--- config.mk ---
export PLATFORM = ihp-sg13g2
export DESIGN_NAME = ahb_apb_bridge
export DESIGN_NICKNAME = d
export VERILOG_FILES = /design/src/rtl/ahb_apb_bridge.sv
export SDC_FILE = /design/constraint.sdc
export NUM_CORES = 1
export LEC_CHECK = 0
export ABC_AREA = 1
export BUFFER_PORTS_ARGS = -buffer_cell sg13g2_buf_2
export CORE_ASPECT_RATIO = 2
export CORE_MARGIN = 24
export CORE_UTILIZATION = 47
export DETAILED_ROUTE_END_ITERATION = 10
export GPL_TIMING_DRIVEN = 1
export PLACE_DENSITY_LB_ADDON = 0.15
export SYNTH_ARGS = -nofsm -noshare
export SYNTH_HDL_FRONTEND = slang
export SYNTH_SLANG_ARGS = --single-unit
--- constraint.sdc ---
create_clock -name HCLK -period 1.3 [get_ports HCLK]
set_input_delay 0 -clock HCLK [delete_from_list [all_inputs] [get_ports HCLK]]
set_output_delay 0 -clock HCLK [all_outputs]
set_load 0.01 [all_outputs]
--- src/rtl/ahb_apb_bridge.sv ---
// AHB-to-APB3 bridge: terminates each AHB transfer and replays it as one APB3
// access, holding HREADY_OUT low until the completer answers.
module ahb_apb_bridge #(
  parameter int ADDR_WIDTH = 32,
  parameter int DATA_WIDTH = 32,
  parameter int NUM_SLAVES = 4,
  parameter int SEL_LSB    = 12
) (
  input  logic                  HCLK,
  input  logic                  HRESET,
  input  logic                  HSEL,
  input  logic [ADDR_WIDTH-1:0] HADDR,
  input  logic [1:0]            HTRANS,
  input  logic                  HWRITE,
  input  logic [DATA_WIDTH-1:0] HWDATA,
  output logic [DATA_WIDTH-1:0] HRDATA,
  output logic [1:0]            HRESP,
  output logic                  HREADY_OUT,
  output logic [NUM_SLAVES-1:0] PSEL,
  output logic                  PENABLE,
  output logic [ADDR_WIDTH-1:0] PADDR,
  output logic                  PWRITE,
  output logic [DATA_WIDTH-1:0] PWDATA,
  input  logic [DATA_WIDTH-1:0] PRDATA,
  input  logic                  PREADY,
  input  logic                  PSLVERR,
  output logic [2:0]            dbg_state
);

  typedef enum logic [2:0] {
    ST_IDLE   = 3'd0,
    ST_SETUP  = 3'd1,
    ST_ACCESS = 3'd2,
    ST_ERR1   = 3'd3,
    ST_ERR2   = 3'd4
  } state_t;

  localparam logic [1:0] RESP_OKAY  = 2'b00;
  localparam logic [1:0] RESP_ERROR = 2'b01;

  state_t                  state_q, state_d;
  logic [DATA_WIDTH-1:0]   hrdata_q, hrdata_d;
  logic [1:0]              hresp_q, hresp_d;
  logic                    hready_q, hready_d;
  logic [NUM_SLAVES-1:0]   psel_q, psel_d;
  logic                    penable_q, penable_d;
  logic [ADDR_WIDTH-1:0]   paddr_q, paddr_d;
  logic                    pwrite_q, pwrite_d;
  logic [DATA_WIDTH-1:0]   pwdata_q, pwdata_d;

  logic [ADDR_WIDTH-1:0]   idx;
  logic                    mapped;
  logic                    accept;
  logic [NUM_SLAVES-1:0]   dec_sel;
  logic                    unused_htrans0;

  // Handshakes: AHB address is taken when HREADY_OUT && HSEL && HTRANS[1] at a
  // rising edge; APB access ends at the edge where PENABLE && PREADY.
  assign unused_htrans0 = HTRANS[0];
  assign idx    = HADDR >> SEL_LSB;
  assign mapped = (idx < ADDR_WIDTH'(NUM_SLAVES));
  assign accept = hready_q && HSEL && HTRANS[1] &&
                  ((state_q == ST_IDLE) || (state_q == ST_ERR2));

  always_comb begin
    dec_sel = '0;
    for (int i = 0; i < NUM_SLAVES; i++) begin
      if (idx == ADDR_WIDTH'(i)) dec_sel[i] = 1'b1;
    end
  end

  always_comb begin
    state_d   = state_q;
    hrdata_d  = hrdata_q;
    hresp_d   = hresp_q;
    hready_d  = hready_q;
    psel_d    = psel_q;
    penable_d = penable_q;
    paddr_d   = paddr_q;
    pwrite_d  = pwrite_q;
    pwdata_d  = pwdata_q;
    case (state_q)
      ST_IDLE, ST_ERR2: begin
        state_d  = ST_IDLE;
        hready_d = 1'b1;
        hresp_d  = RESP_OKAY;
        if (accept) begin
          hready_d = 1'b0;
          if (mapped) begin
            state_d  = ST_SETUP;
            paddr_d  = HADDR;
            pwrite_d = HWRITE;
            psel_d   = dec_sel;
          end else begin
            state_d = ST_ERR1;
            hresp_d = RESP_ERROR;
          end
        end
      end
      ST_SETUP: begin
        state_d   = ST_ACCESS;
        penable_d = 1'b1;
        // HWDATA belongs to the first data-phase cycle, which is this one.
        if (pwrite_q) pwdata_d = HWDATA;
      end
      ST_ACCESS: begin
        if (PREADY) begin
          psel_d    = '0;
          penable_d = 1'b0;
          if (PSLVERR) begin
            state_d = ST_ERR1;
            hresp_d = RESP_ERROR;
          end else begin
            state_d  = ST_IDLE;
            hready_d = 1'b1;
            hresp_d  = RESP_OKAY;
            if (!pwrite_q) hrdata_d = PRDATA;
          end
        end
      end
      ST_ERR1: begin
        state_d  = ST_ERR2;
        hready_d = 1'b1;
        hresp_d  = RESP_ERROR;
      end
      default: begin
        state_d   = ST_IDLE;
        hready_d  = 1'b1;
        hresp_d   = RESP_OKAY;
        psel_d    = '0;
        penable_d = 1'b0;
      end
    endcase
  end

  always_ff @(posedge HCLK) begin
    if (HRESET) begin
      state_q   <= ST_IDLE;
      hrdata_q  <= '0;
      hresp_q   <= RESP_OKAY;
      hready_q  <= 1'b1;
      psel_q    <= '0;
      penable_q <= 1'b0;
      paddr_q   <= '0;
      pwrite_q  <= 1'b0;
      pwdata_q  <= '0;
    end else begin
      state_q   <= state_d;
      hrdata_q  <= hrdata_d;
      hresp_q   <= hresp_d;
      hready_q  <= hready_d;
      psel_q    <= psel_d;
      penable_q <= penable_d;
      paddr_q   <= paddr_d;
      pwrite_q  <= pwrite_d;
      pwdata_q  <= pwdata_d;
    end
  end

  assign HRDATA     = hrdata_q;
  assign HRESP      = hresp_q;
  assign HREADY_OUT = hready_q;
  assign PSEL       = psel_q;
  assign PENABLE    = penable_q;
  assign PADDR      = paddr_q;
  assign PWRITE     = pwrite_q;
  assign PWDATA     = pwdata_q;
  assign dbg_state  = state_q;

endmodule

After elaboration in Yosys (flattened, before gate mapping)
Cells that the tools add are included.
W data, S select, Z words.

word-level totals
  register bits after elaboration = 108
  input bits = 104

operators by class
  order comparisons = 1
  eq/ne operators = 11
  mux-type cells = 24
  bitwise operators = 5
  reductions and logical operators = 16

operators by type and width
  operator               number
  $eq A20 B2 Y1 const B  2
  $logic_not A32 Y1      1
  $eq A20 B1 Y1 const B  1
  $lt A20 B3 Y1 const B  1
  $mux W4                3
  $pmux W3 S4            1
  $pmux W4 S3            1
  $mux W1                11
  $mux W2                4
  $ne A2 B2 Y1 const B   4
  $pmux W2 S4            1
  $reduce_and A4 Y1      2
  $eq A3 B2 Y1 const B   2
  $pmux W1 S3            2
  $reduce_and A2 Y1      3
  $reduce_and A3 Y1      2
  $not A1 Y1             5
  $reduce_or A2 Y1       2
  $eq A3 B1 Y1 const B   1
  $eq A3 B3 Y1 const B   1
  $logic_and A1 B1 Y1    3
  $logic_not A3 Y1       1
  $mux W3                1
  $reduce_or A3 Y1       1
  $logic_or A1 B1 Y1     1

Longest topological paths before layout
Gate-level depths: netlist of the first run.

  word-level depth = 5
  mapped depth = 9

Worst setup path before layout of the first run
OpenSTA, ideal clock, no wires.

  path kind = register to register
  start point = register state_q[0] (netlist: dbg_state[0])
  end point = register paddr_q[4] (netlist: PADDR[4])
  setup time = 124 ps
  arrival time = 853 ps
  required time = 1176 ps
  slack = 324 ps
  stages on the path, launching flop included = 9
  clock period less this slack = 976 ps
  path through = dfrbpq_1 inv_2 nand2_2 nor2_1 nand3_1 buf_2 buf_4 buf_4 a21oi_1

on the way
  word-level cells in the longest chain between the ends = 4
  elaborated cells on any way between the ends = 6
  those cells by class = 1 x eq/ne; 5 x reduce/logical

RTL lines
  what                                                     RTL line  RTL
  start, declared                                          41        state_t state_q, state_d;
  start signal, assigned                                   148       state_q <= state_d;
  $eq A3 B3 Y1 / $logic_not A3 Y1 (equally long branches)  63, 82
  $logic_or A1 B1 Y1                                       63        ((state_q == ST_IDLE) || (state_q == ST_ERR2));
  $logic_and A1 B1 Y1                                      62        assign accept = hready_q && HSEL && HTRANS[1] &&
  $reduce_and A3 Y1 (no source line) (*)                   --
  end signal, assigned                                     154       paddr_q <= paddr_d;
  end, declared                                            47        logic [ADDR_WIDTH-1:0] paddr_q, paddr_d;

Mark *: on every way between the ends. The rest lies on a longest branch, timed or not.
A chain may end at the register's enable or synchronous reset.

Worst setup path after layout of the first run
  start point = register state_q[0] (netlist: dbg_state[0])
  end point = register paddr_q[6] (netlist: PADDR[6])

Same word-level chain as after synthesis.

==> impl_metrics.json, run 1 <==
{
  "avgRoutedWirePerCell_um": 25.8,
  "clockBufferDepth": 2,
  "drc": 0,
  "rows": 48,
  "grt_usage": 0.0978,
  "whs_path_depth": 5,
  "cts_buffers": 17,
  "grt_start_max_net_pins": 17,
  "area_growth_pct": 59.5,
  "outcome": "finished, violations left",
  "vdd_ir_drop_max_v": 0.00991,
  "post-route-period-util": 0.905,
  "endpoint_kind": "flip-flop",
  "root_buffer": "buf_8",
  "grt_pass1_wl_um": 34900,
  "die_height_um": 235,
  "synthCells": 474,
  "cts_tree": "built",
  "skew_ns": 0.00796,
  "cellPowerDensity_nw_per_um2": 613,
  "synth_area_leader_cell": "dfrbpq_1",
  "fp.dieW_um": 142,
  "start_util": 0.486,
  "timing.setup.tns_ns": 0,
  "violations": "max-fanout violations",
  "r2r_cells": 8,
  "numPortBuffers": 209,
  "rsz0062_at_grt": "no",
  "timing.hold.ws_ns": 0.0130,
  "diodes": 0,
  "fin_nets": 1014,
  "pre_cts_ws_ns": 0.0792,
  "path_clk_slew_ns": 0.03,
  "yosys.area.top_type_share": 0.635,
  "grt_overflow": 0,
  "layout_commonest_cell": "buf_2",
  "setup_viol": 0,
  "setup.worst_path.start_class": "flip-flop",
  "io_pins": 212,
  "p_leak_nw": 359,
  "path_cells": "inv_2 -> nand2_2 -> nor2_1 -> nand3_1 -> buf_4 -> buf_1 -> o21ai_1 -> a21oi_1",
  "syn_area_um2": 8260,
  "num_vias": 4595,
  "wl_um": 23600,
  "fin_crit_ns": 1.18,
  "fp.dieArea_um2": 33400,
  "viasPerCell": 5.03,
  "total_power_mw": 8.07,
  "placed_area_um2": 11100,
  "drv_slew": 0,
  "finalInstanceArea_um2": 13200,
  "cts_max_level": 4,
  "insertion_delay_ns": 0.30,
  "worstPathRequired_ns": 1.47,
  "drv_fanout": 1,
  "worstMarginPinSlew_ns": 0.231,
  "yosysWarnings": 1,
  "yosysUniqueCellTypes": 23,
  "hold_viol_final": 0,
  "critical_path_class": "reg -> reg",
  "layout_common_cells": "buf_2, dfrbpq_1, tiehi",
  "core_um2": 17000,
  "taps": 0,
  "place_congestion": 0.631,
  "clock_sinks": 107,
  "critPathArrivalTime_ns": 1.34,
  "hp-class": "in -> reg",
  "fmaxAchievable_ghz": 0.850,
  "syn_avg_cell_area_um2": 17.4,
  "drt_iter0_markers": 313,
  "yosys-top-cells-area": "dfrbpq_1, a21oi_1, o21ai_1",
  "cap_violations": 0,
  "path_max_fanout": 8,
  "ant_nets": 0,
  "finalWorstSetupSlack_ns": 0.123,
  "ys_seq_elements": 107,
  "relSlewSlack": 0.908,
  "drtPass1Iterations": 5,
  "final_layout_size_suffix_gt1_frac": 0.268,
  "cp_slowest_cell": "dfrbpq_1",
  "grt_pass1_vias": 4680,
  "antenna_found_initial": 0,
  "hpwl_um": 17300,
  "slowest_delay_ns": 0.21,
  "synth-seq-area-share": 0.635
}
## metal layers
metal   global-route usage  up-vias  routed length, um
Metal1                   -     2397                  -
Metal2               0.252     2069              12400
Metal3               0.146      129              10400
Metal4             0.00512        0                808
Metal5                   0        -                  0
## report_power, final
part / switching, mW / internal (mW) / total (mW)
Combinational: 0.318 / 0.358 / 0.676
Clock: 0.927 / 1.85 / 2.78
Sequential: 0.0321 / 4.58 / 4.61
## cell families after synthesis
| group | Yosys count | synth area share |
|---|---|---|
| buffers and inverters | 120 | 0.0905 |
| other | 2 | 0.00176 |
| AND/OR/NAND/NOR | 84 | 0.0960 |
| AO/OA/AOI/OAI | 161 | 0.177 |
| flip-flops | 107 | 0.635 |
## critical path: cells and delay by family (launching register included)
| kind | cells | cell delay, ns |
|---|---|---|
| and+or+nand+nor | 3 | 0.34 |
| DFF | 1 | 0.21 |
| buffers and inverters | 3 | 0.32 |
| AOI/OAI and AO/OA | 2 | 0.19 |
## layout make-up
type                    instances  area (um2)
clock buffers                  17         749
clock inverters                 5        27.2
fillers                       660        3810
inverters                      88         483
multi-input cells             245        2260
flip-flops and latches        107        5240
tie cells                     108         784
repair buffers                343        3630
## metrics by stage
step	util	std cells
2_1_floorplan	-	580
3_3_place_gp	0.653	811
3_5_place_dp	0.653	811
4_1_cts	0.775	913
5_1_grt	0.776	913
6_report	0.776	913
## final timing paths
| kind | end | slack, ns | startpoint |
|---|---|---|---|
| max | PADDR[6] | 0.12 | dbg_state[0] |
| min | dbg_state[1] | 0.01 | HTRANS[1] |
| max reg2reg | PADDR[6] | 0.12 | dbg_state[0] |
| min reg2reg | PADDR[28] | 0.28 | PADDR[28] |
## cell usage after synthesis
cell      number
inv_2          2
nor2_2         4
o21ai_1       79
nand2b_2       1
nand2b_1       4
buf_1         23
nand4_1        4
nand3_1        9
nand2_1       15
nand2_2        2
tiehi          1
buf_2          6
nor3_1         4
tielo          1
a22oi_1        1
and2_1         1
dfrbpq_1     107
inv_1         86
nor2_1        17
buf_4          3
nor2b_1        5
a21oi_1       81
and3_1        18
## repair_timing
item | 4_1_cts | 5_1_grt
resized for setup | 0 | 1
setup buffers | 0 | 0
setup endpoints to repair | 0 | 3
hold buffers | 80 | 0
hold endpoints to repair | 84 | 0
## state kept, by name, indices dropped and copies added, names as in the netlist
| register | flops |
|---|---|
| PWDATA | 32 |
| PADDR | 32 |
| PSEL | 4 |
| HREADY_OUT | 1 |
| HRDATA | 32 |
| dbg_state | 3 |
| HRESP | 1 |
| PENABLE | 1 |
| PWRITE | 1 |
Power figures use the tool's default switching activity.
==> run 2, diff against run 1 <==
--- a/config.mk
+++ b/config.mk
@@ -12,7 +12,7 @@
 export CORE_UTILIZATION = 47
 export DETAILED_ROUTE_END_ITERATION = 10
 export GPL_TIMING_DRIVEN = 1
-export PLACE_DENSITY_LB_ADDON = 0.15
+export PLACE_DENSITY = 0.79
 export SYNTH_ARGS = -nofsm -noshare
 export SYNTH_HDL_FRONTEND = slang
 export SYNTH_SLANG_ARGS = --single-unit
==> run 2 against run 1 <==
Net effect:
- the run still ends with max-fanout violations unresolved
- flip-flop and latch count did not move
- clock power barely moved
- setup slack got worse by 0.0090 ns
- maximum frequency fell by 0.76%
- cell count rose by 0.33%
- critical path type unchanged
- largest cell class unchanged
==> impl_metrics.json, run 2 (synthesis gave the netlist of run 1 again) <==
{
  "outcome": "finished, violations left",
  "violations": "max-fanout violations",
  "critPathArrivalTime_ns": 1.34,
  "drc": 0,
  "cellPowerDensity_nw_per_um2": 613,
  "final_layout_size_suffix_gt1_frac": 0.273,
  "fin_crit_ns": 1.19,
  "place_congestion": 0.625,
  "wl_um": 26600,
  "n_fill_cell": 606,
  "numPortBuffers": 209,
  "path_clk_slew_ns": 0.03,
  "drv_slew": 0,
  "grt_overflow": 0,
  "relSlewSlack": 0.899,
  "antenna_found_initial": 0,
  "final-seq-area_um2": 5240,
  "grt_pass1_vias": 4973,
  "cap_violations": 0,
  "cp_common_cell": "buf_2",
  "whs_path_depth": 5,
  "timing.hold.ws_ns": 0.0165,
  "min_from": "HSEL",
  "cp_slowest_cell": "dfrbpq_1",
  "p_leak_nw": 367,
  "post-route-period-util": 0.912,
  "path_buf_inv": 3,
  "worstMarginPinSlew_ns": 0.252,
  "fmaxAchievable_ghz": 0.843,
  "min_to": "dbg_state[1]",
  "ant_nets": 0,
  "viasPerCell": 5.38,
  "grt_usage": 0.111,
  "multiInputGateArea_um2": 2260,
  "layout_commonest_cell": "buf_2",
  "reg2reg_slack_ns": 0.11,
  "cp_top_family": "buffers and inverters",
  "grt_start_max_net_pins": 17,
  "drv_fanout": 1,
  "clock_sinks": 107,
  "insertion_delay_ns": 0.30,
  "setup_viol": 0,
  "cts_max_level": 4,
  "io_pins": 212,
  "reg2reg_to": "PWDATA[26]",
  "slowest_delay_ns": 0.21,
  "clockBufferDepth": 2,
  "rsz0062_at_grt": "no",
  "core_um2": 17000,
  "path_cells": "nor2_1 -> nand3_1 -> buf_2 -> buf_2 -> buf_1 -> o21ai_1 -> a21oi_1",
  "root_buffer": "buf_8",
  "drtPass1Iterations": 4,
  "fp.dieW_um": 142,
  "path_max_fanout": 7,
  "area_growth_pct": 60.0,
  "layout_common_cells": "buf_2, dfrbpq_1, tiehi",
  "rows": 48,
  "avgRoutedWirePerCell_um": 29.1,
  "start_util": 0.486,
  "vdd_ir_drop_max_v": 0.00817,
  "timing.setup.tns_ns": 0,
  "grt_pass1_wl_um": 38900,
  "worstPathRequired_ns": 1.46,
  "hp-class": "in -> reg",
  "skew_ns": 0.00625,
  "taps": 0,
  "fin_nets": 1017,
  "num_vias": 4924,
  "setup.worst_path.start_class": "flip-flop",
  "postCtsSetupBuffers": 0,
  "r2r_cells": 7,
  "cts_buffers": 17,
  "drt_iter0_markers": 428,
  "die_height_um": 235,
  "critical_path_class": "reg -> reg",
  "hold_viol_final": 0,
  "diodes": 0,
  "r2r_start": "dbg_state[2]",
  "cts_tree": "built",
  "fp.dieArea_um2": 33400,
  "hpwl_um": 18100,
  "endpoint_kind": "flip-flop"
}
==> run 2: changes by cell type in the layout (fill, tap and decap cells not counted), sizes merged <==
cell / previous run / this run
buf: 280 / 283
==> run 2: worst reg2reg max path, delay by kind of cell, from the launching register on <==
| family | cells | stage delay (ns) |
|---|---|---|
| compound gates | 2 | 0.26 |
| buf+inv | 3 | 0.39 |
| flops | 1 | 0.21 |
| simple gates | 2 | 0.19 |
==> run 2: repair_timing <==
item,CTS,global route
hold buffers,80,0
endpoints found under the hold margin,85,0
setup endpoints to repair,0,5
gates resized for setup,0,1
==> run 2: per-layer routing <==
metal	routed length, um	GRT usage	part of all wire
Metal5	3	0	0.00011
Metal4	1500	0.0112	0.056
Metal3	12100	0.170	0.46
Metal2	13000	0.273	0.49
==> run 2: stage by stage <==
stage	instance area (um2)	std cells	total power, mW	setup slack (ns)	utilization
5_1_grt	13200	916	8.33	0.00282	0.778
4_1_cts	13200	916	8.10	0.0886	0.778
2_1_floorplan	9030	580	4.91	0.324	-
6_report	13200	916	8.11	0.114	0.778
3_5_place_dp	11100	814	5.17	0.105	0.655
3_3_place_gp	11100	813	5.15	0.202	0.655
==> run 2: layout make-up <==
| type | instances | area share |
|---|---|---|
| tie cells | 108 | 0.0593 |
| multi-input cells | 245 | 0.171 |
| clock buffers | 17 | 0.0567 |
| inverters | 88 | 0.0365 |
| repair buffers | 346 | 0.277 |
| clock inverters | 5 | 0.00206 |
| flip-flops and latches | 107 | 0.397 |
==> run 2: worst max path at each step <==
stage	start	end	slack, ns	cells past startpoint
6_report	dbg_state[2]	PWDATA[26]	0.11	7
5_1_grt	dbg_state[1]	HRDATA[0]	0.003	8
4_1_cts	dbg_state[1]	HRDATA[27]	0.09	8
3_5_place_dp	dbg_state[1]	HRDATA[27]	0.11	8
3_3_place_gp	dbg_state[0]	PADDR[30]	0.20	8
2_1_floorplan	dbg_state[0]	PADDR[4]	0.32	8
==> run 2: power breakdown <==
| group | switching (mW) | internal [mW] | total [mW] |
|---|---|---|---|
| registers | 0.0357 | 4.58 | 4.62 |
| clock network | 0.938 | 1.85 | 2.79 |
| logic | 0.335 | 0.361 | 0.696 |
| total | 1.31 | 6.80 | 8.11 |
==> run 3, diff against run 2 <==
--- a/config.mk
+++ b/config.mk
@@ -6,13 +6,13 @@
 export NUM_CORES = 1
 export LEC_CHECK = 0
 export ABC_AREA = 1
-export BUFFER_PORTS_ARGS = -buffer_cell sg13g2_buf_2
+export BUFFER_PORTS_ARGS = -buffer_cell sg13g2_buf_4
 export CORE_ASPECT_RATIO = 2
 export CORE_MARGIN = 24
-export CORE_UTILIZATION = 47
+export CORE_UTILIZATION = 49
 export DETAILED_ROUTE_END_ITERATION = 10
 export GPL_TIMING_DRIVEN = 1
-export PLACE_DENSITY = 0.79
+export PLACE_DENSITY = 0.82
 export SYNTH_ARGS = -nofsm -noshare
 export SYNTH_HDL_FRONTEND = slang
 export SYNTH_SLANG_ARGS = --single-unit
==> run 3 against run 2 <==
Net effect:
- the run still ends with max-fanout violations unresolved
- critical path depth increased by 1
- global-route usage increased by 1.1 points
- non-clock buffer count decreased by 1
- setup slack got worse by 0.025 ns
- hold slack improved by 0.0091 ns
- critical path type unchanged
- critical endpoint is now PADDR[6]
- largest cell class unchanged
- largest power group unchanged
==> impl_metrics.json, run 3 (synthesis gave the netlist of run 1 again) <==
{
  "outcome": "finished, violations left",
  "violations": "max-fanout violations",
  "hold_viol_final": 0,
  "path_max_fanout": 7,
  "start_util": 0.507,
  "setup.worst_path.start_class": "flip-flop",
  "finalInstanceArea_um2": 14400,
  "critical_path_class": "reg -> reg",
  "worstPathRequired_ns": 1.46,
  "skew_ns": 0.00797,
  "final_core_utilization": 0.881,
  "numPortBuffers": 209,
  "p_leak_nw": 290,
  "diodes": 0,
  "timing.setup.tns_ns": 0,
  "cap_violations": 0,
  "reg2reg_slack_ns": 0.09,
  "layout_commonest_cell": "buf_4",
  "io_pins": 212,
  "drc": 0,
  "wl_um": 29000,
  "core_um2": 16300,
  "cts_tree": "built",
  "num_vias": 5078,
  "die_height_um": 232,
  "p_int_mw": 6.90,
  "taps": 0,
  "antenna_found_initial": 0,
  "p_sw_mw": 1.36,
  "insertion_delay_ns": 0.29,
  "grt_start_max_net_pins": 17,
  "grt_pass1_wl_um": 41700,
  "worstMarginPinSlew_ns": 0.296,
  "hp-class": "in -> reg",
  "rows": 47,
  "total_power_mw": 8.26,
  "vdd_ir_drop_max_v": 0.00515,
  "cellPowerDensity_nw_per_um2": 575,
  "fp.dieArea_um2": 32400,
  "ant_nets": 0,
  "path_clk_slew_ns": 0.03,
  "wl_metal2_um": 16100,
  "drv_slew": 0,
  "place_congestion": 0.602,
  "avgRoutedWirePerCell_um": 31.7,
  "fp.dieW_um": 140,
  "cts_buffers": 17,
  "cts_max_level": 4,
  "relSlewSlack": 0.882,
  "endpoint_kind": "flip-flop",
  "viasPerCell": 5.55,
  "postCtsSetupBuffers": 0,
  "clockBufferDepth": 2,
  "grt_pass1_vias": 4952,
  "area_growth_pct": 73.8,
  "n_fill_cell": 445,
  "rsz0062_at_grt": "no",
  "grt_usage": 0.121,
  "drtPass1Iterations": 4,
  "metal3_length_um": 11200,
  "whs_path_depth": 5,
  "setup_viol": 0,
  "final_layout_size_suffix_gt1_frac": 0.274,
  "dr_wl_metal4_um": 1700,
  "layout_common_cells": "buf_4, dfrbpq_1, tiehi",
  "p_clk_frac": 0.340,
  "drv_fanout": 1,
  "post-route-period-util": 0.931,
  "switching_share": 0.165,
  "combPwrFrac": 0.100,
  "hpwl_um": 18800,
  "drt_iter0_markers": 392,
  "root_buffer": "buf_8",
  "grt_overflow": 0,
  "r2r_cells": 8,
  "fin_nets": 1016,
  "clock_sinks": 107,
  "critPathArrivalTime_ns": 1.37,
  "power_frac_seq": 0.560,
  "fmaxAchievable_ghz": 0.826,
  "fin_crit_ns": 1.21,
  "placed_area_um2": 12300
}
-- run 3: worst max-delay path: stages, from the launching register on --
cell and delay [ns]:
dfrbpq_1 0.22, inv_2 0.05, nand2_2 0.09, nor2_1 0.13, nand3_1 0.11, buf_4 0.11
buf_1 0.14, o21ai_1 0.16, a21oi_1 0.07
-- run 3: metrics by stage --
step	hold slack [ns]	cells	worst slack, ns
finish	0.0256	915	0.0893
global route	0.0283	915	0.00781
CTS	0.0126	915	0.133
detailed placement	0.153	813	0.141
global placement	0.155	812	0.170
floorplan	0.0527	580	0.324
-- run 3: layer usage --
metal   GRT usage  vias up  share of wire
Metal1          -     2403              -
Metal2      0.343     2451           0.56
Metal3      0.160      224           0.38
Metal4    0.00407        0          0.059
Metal5          0        -              0
-- run 3: repair_timing --
item,in CTS,in global routing
hold buffers,80,0
gates resized for setup,0,2
hold endpoints to repair,85,0
endpoints found under the setup margin,0,2
-- run 3: worst paths after layout --
kind | to | startpoint
setup / recovery | PADDR[6] | dbg_state[0]
hold / removal | dbg_state[1] | HTRANS[1]
setup reg to reg | PADDR[6] | dbg_state[0]
hold reg to reg | PADDR[22] | PADDR[22]
-- run 3: final cells by class --
| class | count | area [um2] | area share |
|---|---|---|---|
| clock buffers | 17 | 749 | 0.0522 |
| inverters | 88 | 483 | 0.0336 |
| multi-input cells | 245 | 2260 | 0.157 |
| flip-flops and latches | 107 | 5240 | 0.365 |
| clock inverters | 5 | 27.2 | 0.00190 |
| tie cells | 108 | 784 | 0.0546 |
| repair buffers | 345 | 4820 | 0.336 |
-- run 3: power groups by stage --
stage	clock network, mW	logic [mW]	registers (mW)
5_1_grt	2.95	0.891	4.63
4_1_cts	2.80	0.787	4.62
6_report	2.81	0.829	4.62
3_3_place_gp	0	0.601	4.66
3_5_place_dp	0	0.621	4.66
2_1_floorplan	0	0.235	4.67
